## config.mk

```make
export PLATFORM = asap7
export DESIGN_NAME = vga_sync_gen
export DESIGN_NICKNAME = d
export VERILOG_FILES = /design/src/rtl/vga_sync_gen.sv
export SDC_FILE = /design/constraint.sdc
export NUM_CORES = 1
export LEC_CHECK = 0
export BUFFER_PORTS_ARGS = -buffer_cell BUFx2_ASAP7_75t_R
export CAP_MARGIN = 5
export CORE_MARGIN = 1
export CORE_UTILIZATION = 50
export CORNER = BC
export CTS_CLUSTER_SIZE = 30
export DETAILED_ROUTE_END_ITERATION = 16
export PLACE_DENSITY = 0.84
export SYNTH_ARGS = -nofsm -noshare
export SYNTH_HDL_FRONTEND = slang
export SYNTH_SLANG_ARGS = --single-unit
```

## constraint.sdc

```tcl
# times in ps, capacitances in fF
create_clock -name clock25 -period 240 [get_ports clock25]
set_clock_uncertainty 15 [all_clocks]
set_input_delay 0 -clock clock25 [delete_from_list [all_inputs] [get_ports clock25]]
set_output_delay 0 -clock clock25 [all_outputs]
set_load 0.5 [all_outputs]
```

## src/rtl/vga_sync_gen.sv

```systemverilog
// 640x480 @ 60 Hz VGA timing generator: free-running h/v counters with a registered decode.
// Optional frame_tick output is built only when VGA_FRAME_TICK_EN is defined.
module vga_sync_gen #(
    parameter int H_ACTIVE = 640,
    parameter int H_FP     = 16,
    parameter int H_SYNC   = 96,
    parameter int H_BP     = 48,
    parameter int V_ACTIVE = 480,
    parameter int V_FP     = 10,
    parameter int V_SYNC   = 2,
    parameter int V_BP     = 33
) (
    input  logic       clock25,
    input  logic       reset_n,
    output logic       hsync,
    output logic       vsync,
    output logic       video_on,
    output logic [9:0] pixel_x,
    output logic [9:0] pixel_y
`ifdef VGA_FRAME_TICK_EN
    ,
    output logic       frame_tick
`endif
);

    localparam int H_TOTAL = H_ACTIVE + H_FP + H_SYNC + H_BP;
    localparam int V_TOTAL = V_ACTIVE + V_FP + V_SYNC + V_BP;

    localparam logic [9:0] H_LAST     = 10'(H_TOTAL - 1);
    localparam logic [9:0] V_LAST     = 10'(V_TOTAL - 1);
    localparam logic [9:0] H_ACT      = 10'(H_ACTIVE);
    localparam logic [9:0] V_ACT      = 10'(V_ACTIVE);
    localparam logic [9:0] HS_START   = 10'(H_ACTIVE + H_FP);
    localparam logic [9:0] HS_END     = 10'(H_ACTIVE + H_FP + H_SYNC);
    localparam logic [9:0] VS_START   = 10'(V_ACTIVE + V_FP);
    localparam logic [9:0] VS_END     = 10'(V_ACTIVE + V_FP + V_SYNC);

    logic [9:0] h_count_q, h_count_d;
    logic [9:0] v_count_q, v_count_d;

    logic       hsync_q, hsync_d;
    logic       vsync_q, vsync_d;
    logic       video_on_q, video_on_d;
    logic [9:0] pixel_x_q, pixel_x_d;
    logic [9:0] pixel_y_q, pixel_y_d;

    always_comb begin
        h_count_d = h_count_q + 10'd1;
        v_count_d = v_count_q;
        if (h_count_q == H_LAST) begin
            h_count_d = 10'd0;
            if (v_count_q == V_LAST) begin
                v_count_d = 10'd0;
            end else begin
                v_count_d = v_count_q + 10'd1;
            end
        end
    end

    // Decode the pre-edge counter value; the output flops add the single cycle of latency.
    always_comb begin
        video_on_d = (h_count_q < H_ACT) && (v_count_q < V_ACT);
        hsync_d    = !((h_count_q >= HS_START) && (h_count_q < HS_END));
        vsync_d    = !((v_count_q >= VS_START) && (v_count_q < VS_END));
        pixel_x_d  = h_count_q;
        pixel_y_d  = v_count_q;
    end

    always_ff @(posedge clock25 or negedge reset_n) begin
        if (!reset_n) begin
            h_count_q  <= 10'd0;
            v_count_q  <= 10'd0;
            hsync_q    <= 1'b1;
            vsync_q    <= 1'b1;
            video_on_q <= 1'b0;
            pixel_x_q  <= 10'd0;
            pixel_y_q  <= 10'd0;
        end else begin
            h_count_q  <= h_count_d;
            v_count_q  <= v_count_d;
            hsync_q    <= hsync_d;
            vsync_q    <= vsync_d;
            video_on_q <= video_on_d;
            pixel_x_q  <= pixel_x_d;
            pixel_y_q  <= pixel_y_d;
        end
    end

    assign hsync    = hsync_q;
    assign vsync    = vsync_q;
    assign video_on = video_on_q;
    assign pixel_x  = pixel_x_q;
    assign pixel_y  = pixel_y_q;

`ifdef VGA_FRAME_TICK_EN
    logic frame_tick_q, frame_tick_d;

    // Marks the first pixel of vertical blank so game logic can update off-screen.
    always_comb begin
        frame_tick_d = (h_count_q == 10'd0) && (v_count_q == V_ACT);
    end

    always_ff @(posedge clock25 or negedge reset_n) begin
        if (!reset_n) begin
            frame_tick_q <= 1'b0;
        end else begin
            frame_tick_q <= frame_tick_d;
        end
    end

    assign frame_tick = frame_tick_q;
`endif

endmodule
```

======== Yosys cells after proc, flatten, opt, wreduce, memory -nomap -nowiden ========
Index checks and enable logic that the tools add are counted.
operators by class
  multiplexer cells ....................... 2
  reductions and logical operators ........ 5
  $lt $le $gt $ge ......................... 6
  add/subtract/negate cells ............... 2
  eq/ne operators ......................... 2
operators with widths
  operator               count
  $add 10x1->10 const B  2
  $eq 10x10->1 const B   2
  $lt 10x10->1 const B   2
  $lt 10x9->1 const B    2
  $mux 10                2
  $ge 10x10->1 const B   1
  $ge 10x9->1 const B    1
  $logic_and 1x1->1      3
  $logic_not 1->1        2
word-level totals
  logic and storage cells ................. 24
  bits of input ports ..................... 2
  flip-flop bits (word level) ............. 43
  output and inout port bits .............. 23

======== Logic depth before layout (Yosys ltp) ========
Gate-level depths: netlist of the first run.
  depth after elaboration ................. 3
  depth in mapped cells ................... 5
  mapped depth without buffers ............ 4

======== Worst setup path before layout of the first run ========
Ideal clock, no wire load.
  path kind ............................... register -> register
  from .................................... reg h_count_q[0]
  to ...................................... reg v_count_q[9] (netlist: pixel_y_d[9])
  data arrival time ....................... 193.6 ps
  path buffers ............................ 1
  library setup time ...................... 15.6 ps
  slack ................................... 15.8 ps
  required time ........................... 209.4 ps
  cell stages (with the launch flop) ...... 6
  period minus slack after synthesis ...... 224.2 ps
  cells stage by stage .................... DFFASRHQNx1 -> OR5x1 -> OR5x2 -> BUFx6f -> OR3x1 -> AOI22x1
on the way
  word-level cells in the longest chain between the ends .. 1
ends and longest elaborated chain
  what                      RTL line  source
  start: declaration        38        logic [9:0] h_count_q, h_count_d;
  start signal: assignment  79        h_count_q <= h_count_d;
  $eq 10x10->1              50        if (h_count_q == H_LAST) begin
  end signal: assignment    80        v_count_q <= v_count_d;
  end: declaration          39        logic [9:0] v_count_q, v_count_d;
No other way between the ends.
A chain may end at the register's enable or synchronous reset.

======== Worst setup path after layout of the first run ========
  from .................................... reg h_count_q[3]
  to ...................................... reg v_count_q[7] (netlist: pixel_y_d[7])
The elaborated chain is that of the path after synthesis.

==> impl_results.md, run 1 <==
- Vias in the first global route: 1410
- Register area: 16.30 um^2
- Sequential area share after synthesis: 0.6392
- Peak VDD IR: 2.798 mV
- Synth Cell Area: 25.50 um^2
- Area of the multi-input gates: 7.013 um^2
- Setup crit start: h_count_q[3]
- Post-Route Setup TNS: 0 ps
- Final hold violations: 0
- Most frequent cells in the layout: INVx1, DFFASRHQNx1, TIEHIx1
- Worst-Margin Slew: 71.59 ps
- CTS Buffer Depth: 2
- Final ANT Viol Nets: 0
- Via count: 1515
- Root buffer cell: BUFx2
- Routability congestion estimate: 0.4856
- Worst Setup End Kind: flop
- DP HPWL: 272.3 um
- Clock H-tree levels: 2
- Crit path DAT: 242 ps
- Global-route wire length before repair: 615 um
- Pre-CTS worst setup slack: 14.91 ps
- Chip height: 9.141 um
- Leading cell type in the layout, fill and taps excluded: INVx1
- # diodes: 0
- Maximum number of pins on one net before global-route repair: 24
- Final Cycle Share: 0.9585
- Wire per inst: 1.194 um
- Post_cts resized: 0
- Overflow after GRT: 0
- Area Overhead vs Synth: 25.96%
- Routed M4 length: 30 um
- Tmin final: 230.0 ps
- LEAKAGE: 14.80 nW
- Clk sinks: 43
- Die Wd: 9.141 um
- Cell variety after synth: 25
- RSZ-0062 raised after global routing: no
- Die footprint: 83.56 um^2
- Flop and latch count out of synthesis: 43
- CORE AREA: 49.66 um^2
- Slew Limit Fails: 0
- Pwr/cell area: 10130 nW/um^2
- Post-route cell area: 32.12 um^2
- Critical Path Start Type: flop
- TritonRoute pass-1 iters: 3
- Layout Nets: 238
- Critical path fanouts, max: 13
- Share of layout cells above drive strength 1: 0.2996
- Max-slew headroom: 0.7763
- PnR worst setup slack: 9.951 ps
- Fmax: 4347 MHz
- CTS buffer count: 5
- Flop2flop setup slack: 10 ps
- Maxcap violations: 0
- Final setup violation count: 0
- Reg clk slew, reported paths: 27 ps
- Reg2reg end: pixel_y_d[7]
- CTS tree: built
- Crit path required time: 252 ps
- Worst Hold Class: in2async
- Routed WL: 345 um
- Initial Utilization: 0.5135
- Via/cell ratio: 5.242
- Design Power: 0.0003254 W
- M3 wire length: 183 um
- Worst skew pair latency: 40 ps
- Tot GR Track Use: 0.05683
- Remaining DRCs: 0
- Outcome: complete, no violations
- FF-to-FF Start: h_count_q[3]
- Critical Path End: pixel_y_d[7]
- Ports: 25
- Port bufs: 24
- Placed cell area: 31.00 um^2
- Synth warn: 1
- FF-to-FF path depth: 4
- Detailed Route Iter0 Violations: 30
- Worst Path Class, Setup: reg2reg
- Avg Cell Area, Syn: 0.1667 um^2
- Fill cells: 242
- Mapped Cells: 153
- Num rows: 26
- WL M2: 116 um
## where the power goes
group           total, W  switching (W)  internal [W]
registers       0.000161              0      0.000161
logic          0.0000141      0.0000120    0.00000209
clock network   0.000150      0.0000858     0.0000645
total           0.000325      0.0000978      0.000228
## cell usage after synthesis
cell type,instances,area share
OR4x2,4,0.018
OR3x4,1,0.0051
OR5x2,1,0.0051
NAND2x1,2,0.0069
OR2x2,3,0.010
OAI22x1,1,0.0057
XNOR2x1,3,0.021
TIEHIx1,1,0.0017
AND4x1,1,0.0040
OR3x1,9,0.031
AND3x1,3,0.010
OR4x1,3,0.012
INVx1,44,0.075
XOR2x2,1,0.0063
AO21x1,3,0.010
OA21x2,5,0.020
AOI22x1,1,0.0057
NOR2x1,3,0.010
OAI21x1,5,0.023
BUFx2,1,0.0029
BUFx6f,1,0.0057
XNOR2x2,7,0.044
DFFASRHQNx1,43,0.64
AND2x2,5,0.017
OR5x1,2,0.0091
## worst max-delay path, cell delays in order (launching register included)
cell and delay (ps):
DFFASRHQNx1 49, OR5x1 39, OR5x2 61, OR3x1 30
XNOR2x2 22
## through the flow
stage | hold WS [ps] | cells | utilization
finish | 3.368 | 289 | 0.6468
global route | 3.423 | 289 | 0.6468
CTS | 2.517 | 289 | 0.6468
detailed placement | -2.164 | 276 | 0.6242
global placement | -2.462 | 276 | 0.6242
floorplan | -40.79 | 195 | -
## kinds of logic after synthesis
family                 synth area share
buffers and inverters           0.08405
AO/OA/AOI/OAI                   0.06461
AND/OR/NAND/NOR                  0.1395
XOR/XNOR                        0.07090
other                          0.001715
flip-flops                       0.6392
## how the worst min path moves through the flow
stage / depth (start not counted) / from / to / slack [ps]
detailed placement: 1 / reset_n / pixel_x[4] / -2
CTS: 6 / reset_n / pixel_y_d[9] / 3
finish: 6 / reset_n / h_count_q[7] / 3
global route: 6 / reset_n / pixel_x[6] / 3
global placement: 1 / reset_n / pixel_x[4] / -2
floorplan: 0 / reset_n / hsync / -41
## final cells by class
class | count | area share
clock buffers | 7 | 0.02088
flip-flops and latches | 43 | 0.5075
well taps | 52 | 0.04721
inverters | 44 | 0.05992
tie cells | 43 | 0.05856
clock inverters | 1 | 0.002724
multi-input cells | 63 | 0.2183
repair buffers | 36 | 0.08488
## registers in the layout, summed over array words and instances, names as in the netlist
register   cells
pixel_y_d     10
h_count_q     10
hsync          1
vsync          1
pixel_y       10
pixel_x       10
video_on       1
## metal layers
metal  vias up  part of all wire  global-route usage
M5           0             0.043             0.02553
M7           -                 0                   0
M1         584                 -                   -
M2         820              0.34              0.1186
M4          23             0.087             0.01772
M3          88              0.53              0.1163
M6           0                 0                   0
## what timing repair did
action                                  in CTS  in global routing
hold endpoints to repair                    43                  0
hold buffers                                 5                  0
endpoints found under the setup margin       0                  0
setup buffers                                0                  0
Note: power is estimated with default switching activity, not from simulation.
==> run 2: changes to the inputs <==
--- a/config.mk
+++ b/config.mk
@@ -5,6 +5,7 @@
 export SDC_FILE = /design/constraint.sdc
 export NUM_CORES = 1
 export LEC_CHECK = 0
+export ABC_AREA = 1
 export BUFFER_PORTS_ARGS = -buffer_cell BUFx2_ASAP7_75t_R
 export CAP_MARGIN = 5
 export CORE_MARGIN = 1
@@ -12,7 +13,7 @@
 export CORNER = BC
 export CTS_CLUSTER_SIZE = 30
 export DETAILED_ROUTE_END_ITERATION = 16
-export PLACE_DENSITY = 0.84
+export PLACE_DENSITY = 0.83
 export SYNTH_ARGS = -nofsm -noshare
 export SYNTH_HDL_FRONTEND = slang
 export SYNTH_SLANG_ARGS = --single-unit
==> impl_results.md, run 2 <==
- Outcome: complete, no violations (unchanged)
- Worst Path Class, Setup: reg2reg (unchanged)
- Maximum number of pins on one net before global-route repair: 30 (was 24)
- Cell taking the most area after synthesis: DFFASRHQNx1 (unchanged)
- Post-route cell area: 34.95 um^2 (was 32.12 um^2)
- Final hold violations: 0 (unchanged)
- FF-to-FF Start: h_count_q[0] (was h_count_q[3])
- Flop and latch count out of synthesis: 43 (unchanged)
- Final ANT Viol Nets: 0 (unchanged)
- Worst Hold Class: in2async (unchanged)
- Remaining DRCs: 0 (unchanged)
- Pre-CTS worst setup slack: 35.95 ps (was 14.91 ps)
- DP HPWL: 314.5 um (was 272.3 um)
- Vias in the first global route: 1586 (was 1410)
- Synth Cell Area: 28.55 um^2 (was 25.50 um^2)
- Slew Limit Fails: 0 (unchanged)
- Clk sinks: 43 (unchanged)
- Via count: 1613 (was 1515)
- Crit path required time: 252 ps (about the same)
- Layout Nets: 264 (was 238)
- Placed cell area: 33.45 um^2 (was 31.00 um^2)
- Avg Cell Area, Syn: 0.1552 um^2 (was 0.1667 um^2)
- CTS Buffer Depth: 2 (unchanged)
- Reg clk slew, reported paths: 27 ps (about the same)
- Maxcap violations: 0 (unchanged)
- Die footprint: 91.32 um^2 (was 83.56 um^2)
- Worst skew pair latency: 40 ps (about the same)
- Post-Route Setup TNS: 0 ps (unchanged)
- Max-slew headroom: 0.6864 (was 0.7763)
- Critical Path Start Type: flop (unchanged)
- Pwr/cell area: 10690 nW/um^2 (was 10130 nW/um^2)
- Fill cells: 296 (was 242)
- CORE AREA: 54.72 um^2 (was 49.66 um^2)
- Num rows: 27 (was 26)
- Wire per inst: 1.230 um (was 1.194 um)
- CTS buffer count: 5 (unchanged)
- Mapped Cells: 184 (was 153)
- Main area contributors after synthesis: DFFASRHQNx1, INVx1, NOR2x1 (was DFFASRHQNx1, INVx1, XNOR2x2)
- Chip height: 9.556 um (was 9.141 um)
- CTS tree: built (unchanged)
- TritonRoute pass-1 iters: 2 (was 3)
- Global-route wire length before repair: 661 um (was 615 um)
- Cell with the most instances after synthesis: INVx1 (unchanged)
- # diodes: 0 (unchanged)
- PnR worst setup slack: 33.26 ps (was 9.951 ps)
- Setup crit start: h_count_q[0] (was h_count_q[3])
- Leading cell type in the layout, fill and taps excluded: INVx1 (unchanged)
- Crit path DAT: 219 ps (was 242 ps)
- Async SR Flop Fraction: 1.000 (unchanged)
- Final Cycle Share: 0.8614 (was 0.9585)
- Most frequent cells in the layout: INVx1, DFFASRHQNx1, TIEHIx1 (unchanged)
- Root buffer cell: BUFx2 (unchanged)
- Ports: 25 (unchanged)
- Top_reg_cell synth: DFFASRHQNx1 (unchanged)
- Tot GR Track Use: 0.05949 (was 0.05683)
- Cell variety after synth: 29 (was 25)
- Most common library cells after synthesis: INVx1, DFFASRHQNx1, NOR2x1, NAND2x1, XOR2x2 (was INVx1, DFFASRHQNx1, OR3x1, XNOR2x2)
- Worst-Margin Slew: 100.4 ps (was 71.59 ps)
- Top cell type's share of synthesized area: 0.5710 (was 0.6392)
- Detailed Route Iter0 Violations: 29 (was 30)
- RSZ-0062 raised after global routing: no (unchanged)
- Sequential area share after synthesis: 0.5710 (was 0.6392)
- Critical path fanouts, max: 12 (was 13)
- Peak VDD IR: 2.765 mV (was 2.798 mV)
- LEAKAGE: 15.82 nW (was 14.80 nW)
- Fmax: 4837 MHz (was 4347 MHz)
- Area Overhead vs Synth: 22.42% (was 25.96%)
- Routed WL: 390 um (was 345 um)
- Clock H-tree levels: 2 (unchanged)
- Flop2flop setup slack: 33 ps (was 10 ps)
- Final setup violation count: 0 (unchanged)
- Initial Utilization: 0.5217 (was 0.5135)
- Share of layout cells above drive strength 1: 0.2510 (was 0.2996)
- Tmin final: 206.7 ps (was 230.0 ps)
- Die Wd: 9.556 um (was 9.141 um)
- Overflow after GRT: 0 (unchanged)
- Synth warn: 1 (unchanged)
- Via/cell ratio: 5.088 (was 5.242)
- Port bufs: 24 (unchanged)
- Worst Setup End Kind: flop (unchanged)
- Routability congestion estimate: 0.5339 (was 0.4856)
[run 2: metal layers]
layer	track usage	up-vias	wire length (um)
M7	0	-	0
M6	0	0	0
M5	0.02591	0	15
M4	0.02251	20	30
M3	0.1330	62	222
M2	0.1079	884	122
M1	-	647	-
[run 2: kinds of logic (layout without fill, tap and decap cells)]
family / count (synthesis) / count (layout) / synth area share
other: 1 / 43 / 0.001532
buffers and inverters: 53 / 90 / 0.09397
flip-flops: 43 / 43 / 0.5710
AND/OR/NAND/NOR: 58 / 58 / 0.2048
XOR/XNOR: 9 / 9 / 0.05056
AO/OA/AOI/OAI: 20 / 20 / 0.07814
[run 2: metrics by stage]
step                       power, W    util  hold WS [ps]  cells
after floorplan           0.0001726       -        -40.79    226
after global placement    0.0001784  0.6112         2.385    303
after detailed placement  0.0001786  0.6112         2.934    303
after CTS                 0.0003757  0.6387         7.504    317
after global routing      0.0003842  0.6387         8.599    317
final                     0.0003734  0.6387         8.110    317
[run 2: final cells by class]
cell class                 count  area, um^2  area share
sequential                    43       16.30      0.4664
timing repair buffer          31       2.274     0.06508
clock buffer                   8       1.064     0.03045
tie                           43       1.881     0.05382
inverter                      51       2.333     0.06675
multi-input combinational     87       9.521      0.2724
tap                           54       1.575     0.04506
[run 2: timing repair]
| action | CTS | global route |
|---|---|---|
| setup buffers | 0 | 0 |
| hold buffers | 6 | 0 |
| gates resized for setup | 0 | 0 |
| endpoints found under the hold margin | 43 | 0 |
[run 2: worst max-delay path: stages, from the launching register on]
cell         delay [ps]
DFFASRHQNx1          59
NOR2x2               18
NAND2x2              22
NOR3x2               32
INVx4                24
AND3x1               22
[run 2: worst paths after layout]
path,endpoint,cells after the start
max reg2reg,h_count_q[5],5
min reg2reg,pixel_x[3],1
max in group asynchronous,hsync,6
min,pixel_y[0],7
min in group clock25,pixel_x[3],1
max,h_count_q[5],5
[run 2: where the power goes]
group / total [W] / internal (W) / switching [W]
sequential: 0.000161 / 0.000161 / 0
combinational: 0.0000145 / 0.00000236 / 0.0000121
clock: 0.000198 / 0.000113 / 0.0000852
